## src/rtl/serial_subtractor.sv

```systemverilog
// rtl/serial_subtractor.sv - bit-serial unsigned subtractor, LSB first, start/busy/done handshake
module serial_subtractor #(
    parameter int WIDTH = 8
) (
    input  logic             clk,
    input  logic             rst_n,
    input  logic             start,
    input  logic [WIDTH-1:0] A,
    input  logic [WIDTH-1:0] B,
    output logic             busy,
    output logic             done,
    output logic [WIDTH-1:0] Diff,
    output logic             B_out
);

    localparam int CW = $clog2(WIDTH);

    typedef enum logic [1:0] {
        IDLE = 2'd0,
        RUN  = 2'd1,
        DONE = 2'd2
    } state_t;

    state_t state, state_next;

    logic [WIDTH-1:0] sa;
    logic [WIDTH-1:0] sb;
    logic [WIDTH-2:0] sr;
    logic [CW-1:0]    count;
    logic             br;

    logic             d;
    logic             br_next;
    logic             last_bit;
    logic [WIDTH-1:0] shifted;

    // Full-subtractor cell on the current LSBs
    assign d        = sa[0] ^ sb[0] ^ br;
    assign br_next  = (~sa[0] & sb[0]) | (~(sa[0] ^ sb[0]) & br);
    assign last_bit = (count == CW'(WIDTH - 1));
    assign shifted  = {d, sr};

    always_ff @(posedge clk or negedge rst_n) begin
        if (!rst_n) begin
            state <= IDLE;
        end else begin
            state <= state_next;
        end
    end

    always_comb begin
        state_next = state;
        case (state)
            IDLE:    if (start) state_next = RUN;
            RUN:     if (last_bit) state_next = DONE;
            DONE:    state_next = IDLE;
            default: state_next = IDLE;
        endcase
    end

    always_ff @(posedge clk or negedge rst_n) begin
        if (!rst_n) begin
            sa    <= '0;
            sb    <= '0;
            sr    <= '0;
            count <= '0;
            br    <= 1'b0;
            Diff  <= '0;
            B_out <= 1'b0;
        end else begin
            case (state)
                IDLE: begin
                    if (start) begin
                        sa    <= A;
                        sb    <= B;
                        sr    <= '0;
                        count <= '0;
                        br    <= 1'b0;
                    end
                end
                RUN: begin
                    sa    <= sa >> 1;
                    sb    <= sb >> 1;
                    sr    <= shifted[WIDTH-1:1];
                    br    <= br_next;
                    count <= count + 1'b1;
                    // Only the completion edge exposes a result
                    if (last_bit) begin
                        Diff  <= shifted;
                        B_out <= br_next;
                    end
                end
                default: ;
            endcase
        end
    end

    assign busy = (state != IDLE);
    assign done = (state == DONE);

endmodule

```

## config.mk

```make
export PLATFORM = asap7
export DESIGN_NAME = serial_subtractor
export DESIGN_NICKNAME = d
export VERILOG_FILES = /design/src/rtl/serial_subtractor.sv
export SDC_FILE = /design/constraint.sdc
export NUM_CORES = 1
export LEC_CHECK = 0
export BUFFER_PORTS_ARGS = -buffer_cell BUFx4_ASAP7_75t_R
export CAP_MARGIN = 30
export CORE_ASPECT_RATIO = 0.6
export CORE_MARGIN = 2
export CORE_UTILIZATION = 40
export CORNER = BC
export CTS_CLUSTER_SIZE = 8
export DETAILED_ROUTE_END_ITERATION = 8
export SLEW_MARGIN = 20
export SYNTH_ARGS = -nofsm -noshare
export SYNTH_HDL_FRONTEND = slang
export SYNTH_SLANG_ARGS = --single-unit
```

## constraint.sdc

```tcl
# times in ps, capacitances in fF
create_clock -name clk -period 400 [get_ports clk]
set_input_delay 100 -clock clk [delete_from_list [all_inputs] [get_ports clk]]
set_output_delay 100 -clock clk [all_outputs]
set_load 2 [all_outputs]
```

* After elaboration in Yosys (flattened, before gate mapping)
Cells that the tools add are included.
W data, S select, Z words.
** Operators by class
- Reduce and logical (&&, ||, !) cells :: 6
- Multiplexer cells :: 13
- Equality and inequality tests :: 5
- Div/mod/pow operators :: 0
- Shifts and indexed selects :: 0
- $mul :: 0
- Magnitude comparators :: 0
- Add/subtract/negate cells :: 1
- Bitwise logic cells :: 7
** Operator list (count)
- $pmux W8 S2 :: 2
- $mux W8 :: 2
- $pmux W7 S2 :: 1
- $mux W7 :: 1
- $pmux W3 S2 :: 1
- $reduce_and A2 Y1 :: 3
- $mux W2 :: 2
- $ne A2 B2 Y1 const B :: 2
- $pmux W2 S2 :: 1
- $reduce_bool A2 Y1 :: 2
- $add A3 B1 Y3 const B :: 1
- $eq A3 B3 Y1 const B :: 1
- $mux W3 :: 1
- $and A1 B1 Y1 :: 2
- $eq A2 B1 Y1 const B :: 1
- $eq A2 B2 Y1 const B :: 1
- $logic_not A2 Y1 :: 1
- $not A1 Y1 :: 2
- $pmux W1 S2 :: 1
- $xor A1 B1 Y1 :: 2
- $mux W1 :: 1
- $or A1 B1 Y1 :: 1
** Storage, ports and cells
- Bits in registers :: 38
- Word-level logic and storage cells :: 40
- Output and inout bits :: 11
- Memories :: 0
- Memory bits (read-only) :: 0
- Bits of input ports :: 19
- RAM bits :: 0
- Bits in latches :: 0

* Logic depth before layout (Yosys ltp)
Gate-level depths: netlist of the first run.
- Depth in word-level cells :: 5
- Gate-level depth with buffers :: 7
- Depth with buffers taken out :: 5

* Least setup slack after synthesis of the first run
Ideal clock, no wire load.
- Kind :: register -> output
- From :: reg state[0]
- To :: out done
- Cell stages (with the launch flop) :: 4
- Path buffers :: 2
- Setup slack :: 187.9 ps
- Arrival :: 112.1 ps
- Data required time :: 300.0 ps
- Cell sequence :: DFFASRHQNx1 BUFx2 BUFx2 AND2x2
** Between the ends
- Word-level cells in the longest chain between the ends :: 1
** Ends and longest elaborated chain
- from (decl) :: RTL line 24 : state_t state, state_next;
- from (signal assigned) :: RTL line 47 : state <= state_next;
- $eq A2 B2 Y1 :: RTL line 99 : assign done = (state == DONE);
- to (decl) :: RTL line 11 : output logic done,
No other way between the ends.

* Worst setup path after layout of the first run
Same ends and word-level chain as after synthesis.

==> impl_metrics.json, run 1 <==
{
  "cap_violations": 0,
  "ant_nets": 0,
  "start_util": 0.416,
  "tns_ps": 0,
  "maxSlewHeadroom": 0.600,
  "crit_chain": "AND2x2 > BUFx4",
  "routedWlPerCell_um": 1.70,
  "row_count": 23,
  "viasPerCell": 6.20,
  "gp_congestion": 0.503,
  "grt_pass1_wl_um": 783,
  "numCtsBuffers": 5,
  "final_cells": 285,
  "dp.cells": 278,
  "yosysTopAreaCellShare": 0.524,
  "clkPwrFrac": 0.118,
  "netSwitchingFraction": 0.371,
  "crit_type": "flop to primary output",
  "rsz0062_at_grt": "no",
  "clock_skew_ps": 2.13,
  "p_leak_nw": 14.5,
  "switching_power_mw": 0.281,
  "power_mw": 0.757,
  "peakVddDrop_v": 0.00822,
  "io_buffers": 29,
  "start_kind": "flop",
  "hold_violations": 0,
  "grt.overflow.total": 0,
  "area_growth_pct": 19.2,
  "cp_slowest_stage_delay_ps": 87,
  "n_antenna_cell": 0,
  "ios": 30,
  "ys.flop_type": "DFFASRHQNx1",
  "hold_buffers": 0,
  "ys_types": 24,
  "clkLatencyLatePin_ps": 41,
  "cpMaxStageDelayCell": "DFFASRHQNx1",
  "clkSinkCount": 38,
  "dr.pass1.iters": 3,
  "routed_wirelength_um": 484,
  "synthTopCellsByArea": "DFFASRHQNx1, AOI21x1, OA211x2",
  "p_seq_frac": 0.411,
  "synth_area_leader_cell": "DFFASRHQNx1",
  "dp_hpwl_um": 343,
  "die_area_um2": 153,
  "cts_tree": "done",
  "path_max_fanout": 21,
  "yosysSeqAreaShare": 0.524,
  "status": "complete, no violations",
  "max_freq_mhz": 3510,
  "worst_slew_pin_slew_ps": 128,
  "cp-end-kind": "primary output",
  "core_area_um2": 66.1,
  "syn_avg_cell_area_um2": 0.155,
  "grt_usage": 0.0394,
  "ctsRootBufferMaster": "BUFx4",
  "grt_pass1_vias": 1575,
  "worst_ep_required_time_ps": 300,
  "netlist_top_cells_count": "DFFASRHQNx1, INVx1, OR3x1",
  "grt_start_max_net_pins": 39,
  "postCtsSetupBuffers": 0,
  "cts.clk_slew.worst_paths_ps": 17,
  "die_x_um": 14.7,
  "synthArstFlopShare": 1.00,
  "fin_nets": 259,
  "htreeDepth": 2,
  "combPwrFrac": 0.472,
  "ys_ff_latch": 38,
  "layout-drive-gt1-share": 0.293,
  "final_util": 0.495,
  "period_share": 0.712,
  "drc": 0,
  "period_needed_ps": 285,
  "vias": 1768,
  "arrival_ps": 185,
  "yosysMostFrequentCell": "DFFASRHQNx1",
  "setup_viol": 0,
  "die_h_um": 10.4,
  "syn_inst": 177,
  "yosysWarnings": 1,
  "hp-class": "flop to flop",
  "clk_path_buf_depth": 2,
  "post_cts_resized": 0,
  "synth_area_um2": 27.5,
  "dr.first_iter.drc_count": 69,
  "drv_slew": 0,
  "power_density_mw_per_mm2": 23100,
  "p_int_mw": 0.476
}
[worst paths after layout]
path / startpoint / endpoint / slack [ps] / cells past startpoint
min in group asynchronous: rst_n / sb[4] / 70 / 1
setup reg to reg: state[0] / sa[4] / 149 / 4
hold / removal: sr[6] / sr[5] / 37 / 1
setup / recovery: state[0] / done / 115 / 2
max in group asynchronous: rst_n / count[0] / 311 / 1
hold reg to reg: sr[6] / sr[5] / 37 / 1
[sequential cells by signal, indices dropped and copies added, names as in the netlist]
register  flops
count         3
br            1
Diff          8
sb            8
state         2
sr            7
sa            8
B_out         1
[worst max-delay path, delay by kind of cell, from the launching register on]
kind	cells	cell delay, ps
buf+inv	1	19
flops	1	87
simple gates	1	34
[stage by stage]
step	cell area, um^2	setup slack [ps]	hold slack, ps
3_5_place_dp	32.0	158	39.0
5_1_grt	32.7	110	38.1
3_3_place_gp	32.0	162	38.2
4_1_cts	32.7	115	37.6
6_report	32.7	115	37.0
2_1_floorplan	29.1	188	37.5
[placed cells by master (no fill, tap or decap), types with 2 or more instances in the layout]
cell          n
OA21x2       13
INVx1        30
OA211x2      14
DFFASRHQNx1  38
NAND2x1      10
AO21x1        5
INVx3         2
OR3x1        15
AND2x2        4
NOR2x1        2
TIEHIx1      38
BUFx4        34
OR4x1         2
OAI21x1       4
OAI22x1       7
AND3x1        2
AOI21x1      14
[layout make-up]
class,count,area (um^2)
Fill cell,369,33.3
Sequential cell,38,14.4
Multi-Input combinational cell,95,10.1
Timing Repair Buffer,29,2.96
Tie cell,38,1.66
Inverter,32,1.50
Tap cell,46,1.34
Clock buffer,6,0.685
Clock inverter,1,0.0729
[logic make-up (layout without fill, tap and decap cells)]
family,Yosys count,count (layout),share of synthesized area
simple gates,36,36,0.119
fa+ha+maj,1,1,0.00743
compound gates,58,58,0.242
buf+inv,43,68,0.106
other cells,1,38,0.00159
flops,38,38,0.524
[layer usage]
layer	vias up	global-route usage	routed length [um]
M4	25	0.0181	46
M2	981	0.104	221
M5	0	0.0141	23
M1	671	-	-
M3	91	0.0598	192
M6	0	0	0
M7	-	0	0
[power groups by stage]
stage	Clock, mW	Sequential (mW)	Combinational (mW)
6_report	0.0891	0.311	0.357
5_1_grt	0.0948	0.316	0.377
4_1_cts	0.0908	0.312	0.360
3_5_place_dp	0	0.316	0.359
3_3_place_gp	0	0.315	0.358
2_1_floorplan	0	0.295	0.333
No activity file was read; power rests on OpenSTA's default activity.
==> run 2, diff against run 1 <==
==> constraint.sdc (replaced) <==
# times in ps, capacitances in fF
create_clock -name clk -period 285 [get_ports clk]
set_input_delay 71.25 -clock clk [delete_from_list [all_inputs] [get_ports clk]]
set_output_delay 71.25 -clock clk [all_outputs]
set_load 2 [all_outputs]
==> impl_metrics.json, run 2 (synthesis gave the netlist of run 1 again) <==
{
  "status": "complete, no violations",
  "p_seq_frac": 0.394,
  "grt_pass1_vias": 1628,
  "period_needed_ps": 259,
  "grt_pass1_wl_um": 811,
  "arrival_ps": 188,
  "post_cts_resized": 0,
  "rsz0062_at_grt": "no",
  "n_antenna_cell": 0,
  "p_int_mw": 0.697,
  "mostFrequentLayoutCells": "DFFASRHQNx1, TIEHIx1, BUFx4",
  "viasPerCell": 6.29,
  "cp-end-kind": "primary output",
  "combPwrFrac": 0.469,
  "switching_power_mw": 0.396,
  "layout-drive-gt1-share": 0.302,
  "max_freq_mhz": 3860,
  "routed_wirelength_um": 495,
  "drv_slew": 0,
  "nFillCells": 389,
  "final_cells": 288,
  "grt_start_max_net_pins": 39,
  "dr.pass1.iters": 2,
  "dp_hpwl_um": 360,
  "io_buffers": 29,
  "path_max_fanout": 20,
  "die_area_um2": 153,
  "ant_nets": 0,
  "hold_ws_ps": 39.3,
  "clkSinkCount": 38,
  "gp_congestion": 0.514,
  "dr.first_iter.drc_count": 43,
  "drc": 0,
  "die_x_um": 14.7,
  "clk_path_buf_depth": 2,
  "start_util": 0.416,
  "grt.overflow.total": 0,
  "die_h_um": 10.4,
  "start_kind": "flop",
  "row_count": 23,
  "clkPwrFrac": 0.137,
  "crit_type": "flop to primary output",
  "grt_usage": 0.0409,
  "cts.clk_slew.worst_paths_ps": 16,
  "htreeDepth": 2,
  "clock_skew_ps": 2.41,
  "period_share": 0.909,
  "worst_ep_required_time_ps": 214,
  "top_regs": "Diff: 8 flops, sa: 8 flops, sb: 8 flops",
  "tns_ps": 0,
  "worst_slew_pin_slew_ps": 80.1,
  "power_density_mw_per_mm2": 33000,
  "final_util": 0.502,
  "hold_buffers": 0,
  "ios": 30,
  "hp-class": "input pin to async pin",
  "cts_tree": "done",
  "maxSlewHeadroom": 0.750,
  "routedWlPerCell_um": 1.72,
  "vias": 1811,
  "fin_nets": 261,
  "cap_violations": 0,
  "peakVddDrop_v": 0.0124,
  "numCtsBuffers": 5,
  "area_growth_pct": 20.6,
  "p_leak_nw": 14.9,
  "setup_viol": 0,
  "netSwitchingFraction": 0.362,
  "ctsRootBufferMaster": "BUFx4",
  "hold_violations": 0,
  "core_area_um2": 66.1,
  "postCtsSetupBuffers": 0,
  "clkLatencyLatePin_ps": 41,
  "dp.cells": 280
}
run 2: cell count changes in the layout (fill, tap and decap cells not counted), sizes merged:
cell,delta
BUF,+4
INV,-1
run 2: routing by layer:
metal | GRT usage | wire, um
M6 | 0 | 0
M3 | 0.0657 | 209
M2 | 0.108 | 223
M5 | 0.0109 | 16
M7 | 0 | 0
M4 | 0.0181 | 46
run 2: worst max-delay path, stage by stage (launching register included):
cell and delay (ps):
DFFASRHQNx1 68, INVx3 31, AND2x2 22, BUFx4 18
run 2: final timing paths:
kind	slack [ps]	to	depth (start not counted)	from
max reg2reg	73	sa[6]	4	state[0]
min in group clk	39	sb[5]	1	sb[5]
min reg2reg	39	sb[5]	1	sb[5]
max	26	done	3	state[1]
min	39	sb[4]	1	rst_n
max in group asynchronous	223	sa[6]	1	rst_n
run 2: power groups by stage:
stage               sequential (mW)  combinational (mW)  clock (mW)
finish                        0.431               0.513       0.149
CTS                           0.432               0.516       0.153
global route                  0.438               0.540       0.159
floorplan                     0.415               0.468           0
global placement              0.436               0.514           0
detailed placement            0.438               0.515           0
run 2: stage by stage:
| stage | worst slack [ps] | power (mW) | instance area (um^2) |
|---|---|---|---|
| after floorplan | 102 | 0.883 | 29.1 |
| after global placement | 77.5 | 0.950 | 32.1 |
| after detailed placement | 75.6 | 0.953 | 32.1 |
| after CTS | 29.9 | 1.10 | 33.1 |
| after global routing | 21.1 | 1.14 | 33.1 |
| final | 25.9 | 1.09 | 33.1 |
run 2: cell type report:
cell class / count / area [um^2] / share of cell area
clock buffers: 8 / 0.991 / 0.0299
flip-flops and latches: 38 / 14.4 / 0.435
well taps: 46 / 1.34 / 0.0405
inverters: 32 / 1.50 / 0.0453
repair buffers: 31 / 3.13 / 0.0946
tie cells: 38 / 1.66 / 0.0502
multi-input cells: 95 / 10.1 / 0.305
==> run 3, diff against run 2 <==
--- a/config.mk
+++ b/config.mk
@@ -5,6 +5,7 @@
 export SDC_FILE = /design/constraint.sdc
 export NUM_CORES = 1
 export LEC_CHECK = 0
+export ABC_AREA = 1
 export BUFFER_PORTS_ARGS = -buffer_cell BUFx4_ASAP7_75t_R
 export CAP_MARGIN = 30
 export CORE_ASPECT_RATIO = 0.6
==> impl_metrics.json, run 3 <==
{
  "ys.flop_type": "DFFASRHQNx1",
  "row_count": 24,
  "grt_start_max_net_pins": 39,
  "max_freq_mhz": 4270,
  "cap_violations": 0,
  "route.m4.wl_um": 37,
  "ctsRootBufferMaster": "BUFx4",
  "numCtsBuffers": 5,
  "final_util": 0.514,
  "dp_slack_ps": 80.0,
  "final_cells": 331,
  "viasPerCell": 5.59,
  "cp-end-kind": "primary output",
  "io_buffers": 29,
  "clkSinkCount": 38,
  "synth_area_leader_cell": "DFFASRHQNx1",
  "power_mw": 1.18,
  "gp_congestion": 0.511,
  "area_growth_pct": 20.1,
  "dr.first_iter.drc_count": 37,
  "die_h_um": 10.9,
  "crit_chain": "AND2x2 > INVx1 > BUFx4",
  "syn_avg_cell_area_um2": 0.146,
  "crit_type": "flop to primary output",
  "rsz0062_at_grt": "no",
  "p_leak_nw": 16.6,
  "ys_types": 21,
  "core_area_um2": 73.8,
  "wl_m3_um": 229,
  "period_needed_ps": 234,
  "ys_ff_latch": 38,
  "hold_buffers": 0,
  "synthTopCellsByArea": "DFFASRHQNx1, NAND2x1, NOR2x1",
  "period_share": 0.821,
  "drc": 0,
  "ff2ff_path_depth": 4,
  "m2Wirelength_um": 260,
  "dp.cells": 323,
  "tns_ps": 0,
  "ios": 30,
  "postCtsSetupBuffers": 0,
  "yosysTopAreaCellShare": 0.456,
  "startpoint": "state[1]",
  "power_density_mw_per_mm2": 31200,
  "arrival_ps": 163,
  "grt_pass1_vias": 1743,
  "worst_slack_ps": 51.1,
  "synth_area_um2": 31.6,
  "status": "complete, no violations",
  "synthArstFlopShare": 1.00,
  "clk_path_buf_depth": 2,
  "routedWlPerCell_um": 1.63,
  "worst_slew_pin_slew_ps": 96.6,
  "mostFrequentLayoutCells": "DFFASRHQNx1, TIEHIx1, INVx1",
  "routed_wirelength_um": 540,
  "clkLatencyLatePin_ps": 42,
  "vias": 1851,
  "grt.overflow.total": 0,
  "r2r_end": "Diff[7]",
  "yosysSeqAreaShare": 0.456,
  "hold_ws_ps": 37.8,
  "post_cts_resized": 0,
  "place_area_um2": 36.9,
  "die_x_um": 15.5,
  "ant_nets": 0,
  "design_area_um2": 38.0,
  "netlist_top_cells_count": "DFFASRHQNx1, INVx1, NAND2x1",
  "die_area_um2": 168,
  "hold_violations": 0,
  "cts_tree": "done",
  "start_util": 0.428,
  "start_kind": "flop",
  "dr.pass1.iters": 2,
  "fin_nets": 302,
  "syn_inst": 217,
  "drv_slew": 0,
  "grt_usage": 0.0412,
  "cpMaxStageDelayCell": "DFFASRHQNx1",
  "htreeDepth": 2,
  "cts.clk_slew.worst_paths_ps": 17,
  "cp-endpoint": "busy",
  "ff2ff_setup_slack_ps": 78,
  "hp-class": "flop to flop",
  "top_regs": "Diff: 8 flops, sa: 8 flops, sb: 8 flops",
  "crit-reg2reg-launch": "state[1]",
  "cp_slowest_stage_delay_ps": 66,
  "dp_hpwl_um": 403,
  "grt_pass1_wl_um": 892,
  "clock_skew_ps": 1.93,
  "worst_ep_required_time_ps": 214,
  "peakVddDrop_v": 0.00515,
  "n_antenna_cell": 0,
  "setup_viol": 0,
  "maxSlewHeadroom": 0.698,
  "layout-drive-gt1-share": 0.177,
  "yosysWarnings": 1,
  "path_max_fanout": 6
}
run 3: cell count changes after synthesis, moves of 9 or more:
cell     delta
NAND2x1    +19
NAND3x1     +9
NOR2x1     +26
NOR3x1     +11
OA211x2    -14
OA21x2     -12
OAI21x1    +11
OR3x1      -15
run 3: area by class of cell:
cell class	instances	area, um^2
clock buffer	8	1.04
inverter	41	1.85
multi-input combinational	124	14.1
timing repair buffer	34	3.51
fill	423	35.9
sequential	38	14.4
tie	38	1.66
tap	48	1.40
run 3: metal layers:
metal  vias to the layer above  global-route usage  part of all wire
M5                           0             0.00940             0.022
M1                         758                   -                 -
M4                          22              0.0221             0.069
M3                          56              0.0683              0.42
M6                           0                   0                 0
M7                           -                   0                 0
M2                        1015               0.102              0.48
run 3: where the power goes:
group | internal (mW) | switching, mW | leakage, nW
registers | 0.328 | 0.0767 | 4.29
logic | 0.242 | 0.382 | 11.4
clock network | 0.0891 | 0.0670 | 0.837
total | 0.659 | 0.525 | 16.6
run 3: logic make-up after synthesis:
logic type | after synthesis | share of synthesized area
buffers and inverters | 54 | 0.0973
xor gates and xnor gates | 1 | 0.00507
adders and majority gates | 1 | 0.00646
and+or+nand+nor | 80 | 0.269
AOI/OAI and AO/OA | 42 | 0.165
other | 1 | 0.00138
DFF | 38 | 0.456
run 3: worst min path at each step:
stage	startpoint	to	cells past startpoint
final	br	br	1
after floorplan	br	br	1
after detailed placement	br	br	1
after global routing	rst_n	Diff[2]	1
after CTS	br	br	1
after global placement	br	br	1
run 3: worst max-delay path: cells and delay by family, from the launching register on:
family                 cells  cell delay, ps
flip-flops                 1              66
AND/OR/NAND/NOR            1              28
buffers and inverters      2              25
